$ cat src/rtl/alu_result_stage.sv
// -----------------------------------------------------------------------------
// alu_result_stage
//   Registered output stage behind the 32-bit ALU. It captures the result, the
//   op code and the qualified flags. A 2-entry skid buffer presents them to the
//   writeback stage over a valid/ready handshake. in_ready is registered and
//   does not depend combinationally on out_ready.
//   The block also keeps a sticky signed-overflow bit and counts retired
//   entries, meaning entries transferred on the output side.
//
//   state | meaning
//   ------+-----------------------------------------------------------
//   EMPTY | no entry held, out_valid = 0, in_ready = 1
//   ONE   | head register H valid, in_ready = 1
//   TWO   | H and skid register S valid, in_ready = 0
//
// Ports
//   clk, reset          clock, asynchronous active-high reset
//   in_valid/in_ready   upstream handshake
//   in_result, in_op    ALU result and op (op[1:0]: 00 and, 01 or, 10 add/sub)
//   in_cout/zero/set/ovf raw ALU flags
//   out_valid/out_ready downstream handshake
//   out_result, out_op  head entry
//   out_flags           {cout, zero, set, ovf} of the head entry (qualified)
//   ovf_sticky          sticky qualified overflow, ovf_clear clears it
//   op_count            wrapping count of output transfers
// -----------------------------------------------------------------------------
module alu_result_stage #(
   parameter int WIDTH = 32,
   parameter int CNT_W = 16
) (
   input  logic             clk,
   input  logic             reset,
   input  logic             in_valid,
   output logic             in_ready,
   input  logic [WIDTH-1:0] in_result,
   input  logic [2:0]       in_op,
   input  logic             in_cout,
   input  logic             in_zero,
   input  logic             in_set,
   input  logic             in_ovf,
   output logic             out_valid,
   input  logic             out_ready,
   output logic [WIDTH-1:0] out_result,
   output logic [2:0]       out_op,
   output logic [3:0]       out_flags,
   output logic             ovf_sticky,
   input  logic             ovf_clear,
   output logic [CNT_W-1:0] op_count
);

   typedef enum logic [1:0] {
      ST_EMPTY = 2'd0,
      ST_ONE   = 2'd1,
      ST_TWO   = 2'd2
   } state_t;

   state_t           r_state;
   state_t           w_state_nxt;
   logic             r_in_ready;

   logic [WIDTH-1:0] r_h_result;
   logic [2:0]       r_h_op;
   logic [3:0]       r_h_flags;
   logic [WIDTH-1:0] r_s_result;
   logic [2:0]       r_s_op;
   logic [3:0]       r_s_flags;

   logic             r_ovf_sticky;
   logic [CNT_W-1:0] r_op_count;

   logic             w_acc;
   logic             w_ret;
   logic             w_is_arith;
   logic [3:0]       w_in_flags;
   logic             w_load_h_in;
   logic             w_load_h_s;
   logic             w_load_s;

   assign out_valid  = (r_state != ST_EMPTY);
   assign in_ready   = r_in_ready;
   assign w_acc      = in_valid & r_in_ready;
   assign w_ret      = out_valid & out_ready;

   // Carry and overflow only have meaning for add/sub. Logic ops leave
   // whatever the adder produced on those wires, so both are masked here.
   assign w_is_arith = (in_op[1:0] == 2'b10);
   assign w_in_flags = {in_cout & w_is_arith, in_zero, in_set, in_ovf & w_is_arith};

   always_comb begin
      w_state_nxt = r_state;
      w_load_h_in = 1'b0;
      w_load_h_s  = 1'b0;
      w_load_s    = 1'b0;
      case (r_state)
         ST_EMPTY: begin
            if (w_acc) begin
               w_load_h_in = 1'b1;
               w_state_nxt = ST_ONE;
            end
         end
         ST_ONE: begin
            if (w_acc && !w_ret) begin
               w_load_s    = 1'b1;
               w_state_nxt = ST_TWO;
            end else if (w_acc && w_ret) begin
               w_load_h_in = 1'b1;
            end else if (w_ret) begin
               w_state_nxt = ST_EMPTY;
            end
         end
         ST_TWO: begin
            if (w_ret) begin
               w_load_h_s  = 1'b1;
               w_state_nxt = ST_ONE;
            end
         end
         default: w_state_nxt = ST_EMPTY;
      endcase
   end

   always_ff @(posedge clk or posedge reset) begin
      if (reset) begin
         r_state      <= ST_EMPTY;
         r_in_ready   <= 1'b0;
         r_h_result   <= '0;
         r_h_op       <= '0;
         r_h_flags    <= '0;
         r_s_result   <= '0;
         r_s_op       <= '0;
         r_s_flags    <= '0;
         r_ovf_sticky <= 1'b0;
         r_op_count   <= '0;
      end else begin
         r_state    <= w_state_nxt;
         r_in_ready <= (w_state_nxt != ST_TWO);

         if (w_load_h_in) begin
            r_h_result <= in_result;
            r_h_op     <= in_op;
            r_h_flags  <= w_in_flags;
         end else if (w_load_h_s) begin
            r_h_result <= r_s_result;
            r_h_op     <= r_s_op;
            r_h_flags  <= r_s_flags;
         end

         if (w_load_s) begin
            r_s_result <= in_result;
            r_s_op     <= in_op;
            r_s_flags  <= w_in_flags;
         end

         // A new overflow has priority over a clear in the same cycle.
         r_ovf_sticky <= (w_acc & w_in_flags[0]) | (r_ovf_sticky & ~ovf_clear);

         if (w_ret) begin
            r_op_count <= r_op_count + 1'b1;
         end
      end
   end

   assign out_result = r_h_result;
   assign out_op     = r_h_op;
   assign out_flags  = r_h_flags;
   assign ovf_sticky = r_ovf_sticky;
   assign op_count   = r_op_count;

endmodule

$ cat config.mk
export PLATFORM = asap7
export DESIGN_NAME = alu_result_stage
export DESIGN_NICKNAME = d
export VERILOG_FILES = /design/src/rtl/alu_result_stage.sv
export SDC_FILE = /design/constraint.sdc
export NUM_CORES = 1
export LEC_CHECK = 0
export ABC_AREA = 1
export BUFFER_PORTS_ARGS = -buffer_cell BUFx3_ASAP7_75t_R
export CAP_MARGIN = 40
export CORE_AREA = 1 1 16.6 16.8
export CORNER = BC
export CTS_CLUSTER_DIAMETER = 30
export CTS_CLUSTER_SIZE = 25
export DETAILED_ROUTE_END_ITERATION = 8
export DIE_AREA = 0 0 17.6 17.8
export PLACE_DENSITY = 0.46
export SLEW_MARGIN = 20
export SYNTH_ARGS = -nofsm -noshare
export SYNTH_HDL_FRONTEND = slang
export SYNTH_SLANG_ARGS = --single-unit
$ cat constraint.sdc
# times in ps, capacitances in fF
create_clock -name clk -period 370 [get_ports clk]
set_clock_uncertainty 15 [all_clocks]
set_input_delay 74 -clock clk [delete_from_list [all_inputs] [get_ports clk]]
set_output_delay 74 -clock clk [all_outputs]
set_load 5 [all_outputs]
==> flow_summary_export.csv, run 1 <==
group,metric,value,unit
worst_setup_path,reg2regPathDepth,7,
floorplanning,die_area,313.3,um^2
place,dp_hpwl,1032,um
yosys,synth_top_area_frac,0.5215,
route,wl,1448,um
finish,antenna_cells,0,
route,wl_per_cell,1.852,um
clock_network,cts_root_buffer,"BUFx4",
yosys,synth_cells,467,
timing,fin_crit_sh,0.6805,
timing,timing.setup.tns,0,ps
finish,final_cell_mix,"BUFx3, DFFASRHQNx1, TIEHIx1",
timing,max_freq,3972,MHz
yosys,synth-seq-cells,98,
floorplanning,start_util,0.2925,
clock_network,ctsHoldBuffers,0,
route,num_vias,4665,
worst_setup_path,critical_path.cell_chain,"INVx2, NOR2x2, NAND2x2, BUFx3, NOR2x1, AOI21x1, OAI21x1",
clock_network,postCtsResizedCells,0,
timing,setup_violations,0,
route,antenna_left,0,
route,drc,0,
worst_setup_path,slowest_delay,63,ps
place,port_buffers,101,
worst_setup_path,rr_startpoint,"r_state[0]",
power_and_ir_drop,p_per_area,20420,nW/um^2
clock_network,cts_buffers,9,
timing,relSlewSlack,0.6429,
route,vias_per_cell,5.965,
power_and_ir_drop,vdd_drop_max,0.004251,V
min_path,hold_path_class,"input port to asynchronous set/reset pin",
clock_network,htreeDepth,3,
power_and_ir_drop,leakagePower,0.04051,uW
worst_setup_path,cp.required,400,ps
clock_network,cts_buffer_depth,2,
timing,finalHoldViolCount,0,
yosys,synth_top_cell_by_area,"DFFASRHQNx1",
worst_setup_path,crit_path_end_kind,"flop",
finish,instances_no_fill,782,
timing,rsz0062_at_grt,"no",
place,routabilityCongestion,0.5058,
clock_network,cts.sinks,98,
floorplanning,row_count,58,
power_and_ir_drop,finalPower,1794,uW
global_route,grt_pass1_wl,2327,um
outcome,outcome,"finished clean",
floorplanning,core-area,243.5,um^2
worst_setup_path,critPathLaunchType,"flop",
worst_setup_path,regToRegSetupSlack,118,ps
floorplanning,ioPinCount,102,
yosys,yosysWarnings,1,
flow_run,drv_cap,0,
global_route,grt_max_degree,51,
timing,tightest_slew,114.3,ps
floorplanning,fp.dieW,17.60,um
route,drt_iter0_drc,85,
clock_network,cts.reportedPaths.clkPinSlew,21,ps
place,place_inst,766,
worst_setup_path,slowest_stage,"DFFASRHQNx1",
global_route,grt_usage,0.05787,
yosys,yosysSeqAreaShare,0.5215,
worst_setup_path,critical_path.top_delay_family,"buffers and inverters",
finish,final_common_cell,"BUFx3",
global_route,overflow,0,
worst_setup_path,crit_arrival,282,ps
timing,period_needed,251.8,ps
floorplanning,die_y,17.80,um
clock_network,cts_tree,"done",
yosys,syn_area,71.24,um^2
worst_setup_path,path_class,"flop to flop",
clock_network,clk_latency,49,ps
clock_network,postCtsSetupBuffers,0,
finish,post_route_cells_drive_above_1_share,0.2402,
worst_setup_path,cp_max_fo,31,
worst_setup_path,r2r-end,"out_result[7]",
finish,final_net_count,706,
worst_setup_path,cp_num_buf_inv,2,
finish,area_growth,23.33,%
timing,holdWs,19.35,ps
timing,slew_violations,0,
finish,final_util,0.3608,
yosys,yosys.cell_types.count,26,
yosys,synth_area_leaders,"DFFASRHQNx1, NOR2x1, AOI21x1",
global_route,grt_pass1_vias,4569,
route,drt_pass1_iterations,3,
yosys,syn_area_per_cell,0.1525,um^2
[metal layers]
metal | share of wire | vias to the layer above | GRT usage | wire (um)
M6 | 0 | 0 | 0 | 0
M2 | 0.42 | 2618 | 0.1362 | 602
M1 | - | 1743 | - | -
M5 | 0.033 | 0 | 0.01712 | 48
M7 | 0 | - | 0 | 0
M3 | 0.47 | 241 | 0.1104 | 675
M4 | 0.084 | 63 | 0.02188 | 121
[state kept, by name, indices dropped and copies added (netlist names)]
| signal | count |
|---|---|
| in_ready | 1 |
| op_count | 16 |
| out_flags | 4 |
| out_op | 3 |
| out_result | 32 |
| ovf_sticky | 1 |
| r_s_flags | 4 |
| r_s_op | 3 |
| r_s_result | 32 |
| r_state | 2 |
[cells in the mapped netlist]
cell / number
AO21x2: 10
XOR2x2: 10
NAND2x1: 17
AND3x1: 5
TIEHIx1: 1
NAND3x1: 4
BUFx6f: 9
AND2x2: 5
DFFASRHQNx1: 98
BUFx3: 7
OR4x1: 1
AO32x1: 1
AO21x1: 30
AOI21x1: 43
NOR2x2: 3
AOI22x1: 1
OA21x2: 2
BUFx4f: 1
NAND2x2: 1
INVx2: 2
OAI21x1: 41
NOR3x1: 2
NOR2x1: 97
BUFx12f: 2
BUFx2: 4
INVx1: 70
[worst register-to-register path, stage by stage (launching register included)]
cell and delay, ps:
DFFASRHQNx1 63, INVx2 18, NOR2x2 14, NAND2x2 27
BUFx3 52, NOR2x1 33, AOI21x1 16, OAI21x1 10
[how the worst max path moves through the flow]
stage                     depth (start not counted)       start              to
after floorplan                                   1       reset        in_ready
after global placement                            8    in_valid  out_result[28]
after detailed placement                          8    in_valid  out_result[25]
after CTS                                         7  r_state[0]  out_result[14]
after global routing                              7  r_state[0]   out_result[7]
final                                             7  r_state[0]   out_result[7]
[stage by stage]
stage,area [um^2],setup WS (ps)
final,87.86,118.2
after global routing,87.86,107.6
after CTS,87.54,119.7
after detailed placement,85.80,103.2
after global placement,85.80,103.8
after floorplan,75.48,101.3
[final cells by class]
class                           instances  area (um^2)
Clock inverter                          1      0.08748
Clock buffer                           14        1.648
Tap cell                              116        3.383
Inverter                               72        3.193
Fill cell                            1228        155.7
Multi-Input combinational cell        273        28.02
Sequential cell                        98        37.15
Timing Repair Buffer                  110        10.09
Tie cell                               98        4.287
[where the power goes]
group	internal, uW	total [uW]	switching [uW]
Combinational	337	769	431
Sequential	626	785	160
Clock	109	240	131
[cell families after synthesis]
| kind of cell | after synthesis | share of synthesized area |
|---|---|---|
| simple gates | 135 | 0.1754 |
| flops | 98 | 0.5215 |
| other cells | 1 | 0.0006140 |
| compound gates | 128 | 0.1953 |
| xor+xnor | 10 | 0.02251 |
| buf+inv | 95 | 0.08473 |
(Power assumes the default switching activity.)
==> run 2: changes to the inputs <==
ABC_AREA = 0   (was 1)
CORE_AREA = 1 1 15.9 16.1   (was 1 1 16.6 16.8)
DIE_AREA = 0 0 16.9 17.1   (was 0 0 17.6 17.8)
PLACE_DENSITY = 0.48   (was 0.46)
clock period = 220 ps   (was 370 ps; I/O delays follow)
==> flow_summary_export.csv, run 2 <==
group,metric,value,unit
outcome,outcome,"finished clean",
yosys,synthArstFlopShare,1.000,
clock_network,cts.reportedPaths.clkPinSlew,22,ps
yosys,synth_top_area_frac,0.5709,
floorplanning,ioPinCount,102,
worst_setup_path,critPathLaunchType,"flop",
yosys,yosysSeqAreaShare,0.5709,
route,wl_per_cell,1.857,um
yosys,synth_comb_area_leader,"compound AO/OA/AOI/OAI gates",
timing,fin_crit_sh,0.9722,
floorplanning,fp.dieW,16.90,um
worst_setup_path,critical_path.top_delay_family,"simple AND/OR/NAND/NOR gates",
power_and_ir_drop,p_per_area,37580,nW/um^2
route,wl_m4,103,um
route,drc,0,
global_route,overflow,0,
place,dp_hpwl,977.7,um
timing,timing.setup.tns,0,ps
clock_network,cts_tree,"done",
yosys,syn_area_per_cell,0.1639,um^2
floorplanning,row_count,55,
worst_setup_path,critical_path.cell_chain,"BUFx3, INVx1, OR4x2, BUFx6f, NAND2x1, OA21x2",
worst_setup_path,crit_path_end_kind,"flop",
timing,slew_violations,0,
finish,final_cell_mix,"BUFx3, DFFASRHQNx1, TIEHIx1",
flow_run,drv_cap,0,
power_and_ir_drop,leakagePower,0.03927,uW
yosys,yosys.area_share.simple,0.1573,
min_path,worstHoldStart,"in_result[26]",
clock_network,htreeDepth,3,
clock_network,cts_buffer_depth,2,
timing,relSlewSlack,0.7693,
floorplanning,die_area,289.0,um^2
yosys,synth_common_cells,"DFFASRHQNx1, INVx1, NOR2x1",
route,drt_iter0_drc,124,
floorplanning,die_y,17.10,um
finish,num-fill-cells,1100,
power_and_ir_drop,finalPower,3246,uW
yosys,yosys.cell_types.count,26,
power_and_ir_drop,p_comb_frac,0.471,
worst_setup_path,rr_startpoint,"r_state[1]",
worst_setup_path,crit_path_start,"r_state[1]",
yosys,syn_area,65.07,um^2
finish,post_route_cells_drive_above_1_share,0.3662,
yosys,yosys.area_share.xor_xnor,0.03630,
yosys,synth_compound_area_frac,0.1586,
floorplanning,core-area,220.5,um^2
power_and_ir_drop,power.switching,1224,uW
worst_setup_path,cp.required,240,ps
power_and_ir_drop,p_sw_frac,0.3770,
timing,finalHoldViolCount,0,
route,antenna_left,0,
yosys,yosys.area_share.adder,0,
yosys,synth_top_cell_by_area,"DFFASRHQNx1",
global_route,grt_pass1_wl,2257,um
global_route,grt_max_degree,35,
worst_setup_path,slowest_delay,50,ps
route,num_vias,4551,
route,m2Wirelength,608,um
timing,period_needed,213.9,ps
route,drt_pass1_iterations,5,
finish,area.sequential,37.15,um^2
route,vias_per_cell,5.988,
clock_network,cts_buffers,9,
power_and_ir_drop,pwr-share-clk,0.124,
worst_setup_path,regToRegSetupSlack,6,ps
clock_network,clk_latency,48,ps
yosys,yosys.cell_count.top_type,"DFFASRHQNx1",
yosys,synth_cells,397,
timing,setup_violations,0,
worst_setup_path,cp_num_buf_inv,3,
clock_network,cts_root_buffer,"BUFx4",
global_route,grt_usage,0.06039,
timing,max_freq,4675,MHz
finish,multi_input_area,22.93,um^2
route,wl,1411,um
yosys,synth_area_leaders,"DFFASRHQNx1, AO221x1, OA21x2",
power_and_ir_drop,vdd_drop_max,0.007586,V
min_path,hold_path_class,"input port to flop",
yosys,synth-seq-cells,98,
finish,area_growth,32.73,%
power_and_ir_drop,p_seq_frac,0.406,
yosys,synth_flop_cell,"DFFASRHQNx1",
worst_setup_path,slowest_stage,"DFFASRHQNx1",
worst_setup_path,crit_arrival,234,ps
floorplanning,start_util,0.2951,
timing,rsz0062_at_grt,"no",
worst_setup_path,path_class,"flop to flop",
finish,final_common_cell,"BUFx3",
place,port_buffers,101,
route,dr_wl_m3,640,um
clock_network,cts.sinks,98,
global_route,grt_pass1_vias,4403,
worst_setup_path,cp_max_fo,30,
yosys,yosysWarnings,1,
finish,antenna_cells,0,
power_and_ir_drop,internal_power,2022,uW
finish,final_net_count,690,
timing,tightest_slew,73.84,ps
place,routabilityCongestion,0.5363,
-- run 2: final cells by class --
cell class,instances,share of cell area
sequential,98,0.4301
multi-input combinational,210,0.2655
timing repair buffer,163,0.1639
tie,98,0.04963
tap,110,0.03714
inverter,66,0.03359
clock buffer,14,0.01907
clock inverter,1,0.001013
-- run 2: power groups by stage --
| stage | registers [uW] | clock network (uW) | logic [uW] |
|---|---|---|---|
| 2_1_floorplan | 1330 | 0 | 1100 |
| 6_report | 1320 | 402 | 1530 |
| 5_1_grt | 1340 | 432 | 1590 |
| 4_1_cts | 1320 | 413 | 1540 |
| 3_3_place_gp | 1340 | 0 | 1510 |
| 3_5_place_dp | 1340 | 0 | 1520 |
-- run 2: metal layers --
layer | vias to the layer above | global-route usage | share of wire
M7 | - | 0 | 0
M6 | 0 | 0 | 0
M5 | 0 | 0.02329 | 0.041
M4 | 60 | 0.02033 | 0.073
M3 | 211 | 0.1111 | 0.45
M2 | 2582 | 0.1440 | 0.43
M1 | 1698 | - | -
-- run 2: timing repair --
action                                  in CTS  in global routing
gates resized for setup                      0                  0
hold buffers                                42                  1
setup buffers                                0                  1
endpoints found under the setup margin       0                  1
hold endpoints to repair                    95                  1
-- run 2: logic make-up after synthesis --
kind of cell / after synthesis
and+or+nand+nor: 112
other: 1
buffers and inverters: 88
DFF: 98
xor gates and xnor gates: 14
AOI/OAI and AO/OA: 84
-- run 2: stage by stage --
stage / std cells / cell area, um^2 / hold WS (ps) / setup WS (ps) / utilization
2_1_floorplan: 494 / 69.33 / 25.53 / 26.49 / -
3_5_place_dp: 701 / 81.41 / 27.52 / 8.300 / 0.3692
6_report: 760 / 86.37 / 3.718 / 6.116 / 0.3917
3_3_place_gp: 701 / 81.41 / 27.26 / 10.70 / 0.3692
4_1_cts: 758 / 86.21 / 0.8100 / 2.365 / 0.3909
5_1_grt: 760 / 86.37 / 0.1628 / 0.3332 / 0.3917
-- run 2: final timing paths --
kind,to,cells after the start
setup / recovery,r_s_result[19],6
hold / removal,r_s_result[26],3
hold reg to reg,op_count[15],2
min in group asynchronous,out_result[14],4
max in group asynchronous,r_s_flags[0],5
setup reg to reg,r_s_result[19],6
-- run 2: worst min-delay path: stages --
cell    delay [ps]
BUFx2           10
BUFx3           12
OA21x2          16
==> run 3: changes to the inputs <==
PLACE_DENSITY = not set   (was 0.48)
PLACE_DENSITY_LB_ADDON = 0.12   (was not set)
==> flow_summary_export.csv, run 3 (same netlist as run 2, synthesis figures left out) <==
group,metric,value,unit
outcome,outcome,"finished clean",
clock_network,cts.sinks,98,
worst_setup_path,reg2regPathDepth,5,
finish,final_common_cell,"BUFx3",
power_and_ir_drop,p_seq_frac,0.403,
route,wl,1398,um
place,dp_hpwl,981,um
timing,fin_crit_sh,0.9542,
timing,slew_violations,0,
place,routabilityCongestion,0.5329,
worst_setup_path,r2r-end,"r_s_result[3]",
min_path,hold_path_class,"input port to asynchronous set/reset pin",
power_and_ir_drop,p_sw_frac,0.3758,
power_and_ir_drop,power.switching,1225,uW
floorplanning,die_area,289.0,um^2
clock_network,cts_tree,"done",
worst_setup_path,slowest_stage,"DFFASRHQNx1",
worst_setup_path,critPathLaunchType,"flop",
power_and_ir_drop,leakagePower,0.03944,uW
worst_setup_path,crit_path_end_kind,"flop",
timing,period_needed,209.9,ps
timing,relSlewSlack,0.7868,
finish,num-fill-cells,1093,
timing,holdWs,1.972,ps
timing,tightest_slew,68.22,ps
finish,antenna_cells,0,
clock_network,cts_buffer_depth,2,
timing,timing.setup.tns,0,ps
global_route,grt_pass1_wl,2229,um
floorplanning,ioPinCount,102,
finish,final_net_count,695,
clock_network,cts_root_buffer,"BUFx4",
floorplanning,fp.dieW,16.90,um
route,vias_per_cell,6.048,
flow_run,drv_cap,0,
worst_setup_path,crit_arrival,230,ps
power_and_ir_drop,internal_power,2035,uW
route,num_vias,4633,
power_and_ir_drop,p_per_area,37600,nW/um^2
worst_setup_path,slowest_delay,53,ps
floorplanning,start_util,0.2951,
power_and_ir_drop,p_comb_frac,0.471,
worst_setup_path,regToRegSetupSlack,10,ps
route,antenna_left,0,
finish,final_cell_mix,"BUFx3, DFFASRHQNx1, TIEHIx1",
worst_setup_path,rr_startpoint,"r_state[0]",
worst_setup_path,cp.required,240,ps
clock_network,clk_latency,49,ps
finish,area_growth,33.27,%
route,wl_per_cell,1.825,um
global_route,grt_max_degree,40,
worst_setup_path,critical_path.cell_chain,"OR2x2, OR4x2, BUFx6f, NAND2x1, OA21x2",
worst_setup_path,cp_max_fo,28,
finish,post_route_cells_drive_above_1_share,0.3720,
worst_setup_path,critical_path.top_delay_family,"simple AND/OR/NAND/NOR gates",
global_route,grt_pass1_vias,4452,
clock_network,htreeDepth,3,
route,drt_pass1_iterations,4,
global_route,grt_usage,0.05974,
clock_network,cts_buffers,9,
power_and_ir_drop,vdd_drop_max,0.006960,V
floorplanning,die_y,17.10,um
worst_setup_path,path_class,"flop to flop",
timing,max_freq,4764,MHz
timing,finalHoldViolCount,0,
floorplanning,row_count,55,
route,drc,0,
worst_setup_path,cp_num_buf_inv,1,
floorplanning,core-area,220.5,um^2
power_and_ir_drop,pwr-share-clk,0.125,
route,drt_iter0_drc,163,
clock_network,cts.reportedPaths.clkPinSlew,21,ps
place,port_buffers,101,
timing,rsz0062_at_grt,"no",
timing,setup_violations,0,
global_route,overflow,0,
-- run 3: area by class of cell --
class                   count  area, um^2  area share
tie cells                  98       4.287     0.04943
multi-input cells         210       22.99      0.2651
clock buffers              15       1.720     0.01984
flip-flops and latches     98       37.15      0.4284
inverters                  66       2.901     0.03346
well taps                 110       3.208     0.03699
repair buffers            168       14.39      0.1659
clock inverters             1     0.07290   0.0008406
-- run 3: what timing repair did --
item                                    in CTS  in global routing
hold endpoints to repair                    93                  3
gates resized for setup                      0                  1
setup buffers                                1                  3
hold buffers                                42                  3
endpoints found under the setup margin       1                  1
pin swaps                                    0                  0
-- run 3: metrics by stage --
stage / cells / worst slack (ps) / instance area (um^2) / total power (uW) / util
6_report: 766 / 10.08 / 86.72 / 3261 / 0.3933
5_1_grt: 766 / 2.314 / 86.72 / 3375 / 0.3933
4_1_cts: 760 / 0.3651 / 86.18 / 3276 / 0.3908
3_5_place_dp: 701 / 12.12 / 81.24 / 2849 / 0.3684
3_3_place_gp: 701 / 13.03 / 81.24 / 2844 / 0.3684
2_1_floorplan: 494 / 26.49 / 69.33 / 2431 / -
-- run 3: metal layers --
metal  wire, um  up-vias  share of wire  GRT usage
M6            0        0              0          0
M5           51        0          0.036    0.01957
M1            -     1713              -          -
M3          661      238           0.47     0.1145
M4          120       63          0.086    0.02292
M2          564     2619           0.40     0.1374
M7            0        -              0          0
-- run 3: worst max-delay path by stage --
stage	start	end	slack (ps)	cells past startpoint
after floorplan	op_count[1]	op_count[9]	26	5
after global placement	r_state[0]	op_count[14]	13	4
after detailed placement	out_ready	r_s_result[13]	12	6
after CTS	r_state[1]	out_valid	0.4	3
after global routing	r_state[0]	out_valid	2	3
final	r_state[0]	r_s_result[3]	10	5
-- run 3: worst register-to-register path, delay by kind of cell, from the launching register on --
kind,cells,stage delay [ps]
simple gates,3,87
flops,1,53
buf+inv,1,25
compound gates,1,17
-- run 3: power groups by stage --
stage / sequential [uW] / clock [uW] / combinational, uW
after floorplan: 1330 / 0 / 1100
after global placement: 1340 / 0 / 1500
after detailed placement: 1340 / 0 / 1510
after CTS: 1320 / 419 / 1540
after global routing: 1330 / 437 / 1610
final: 1320 / 408 / 1540
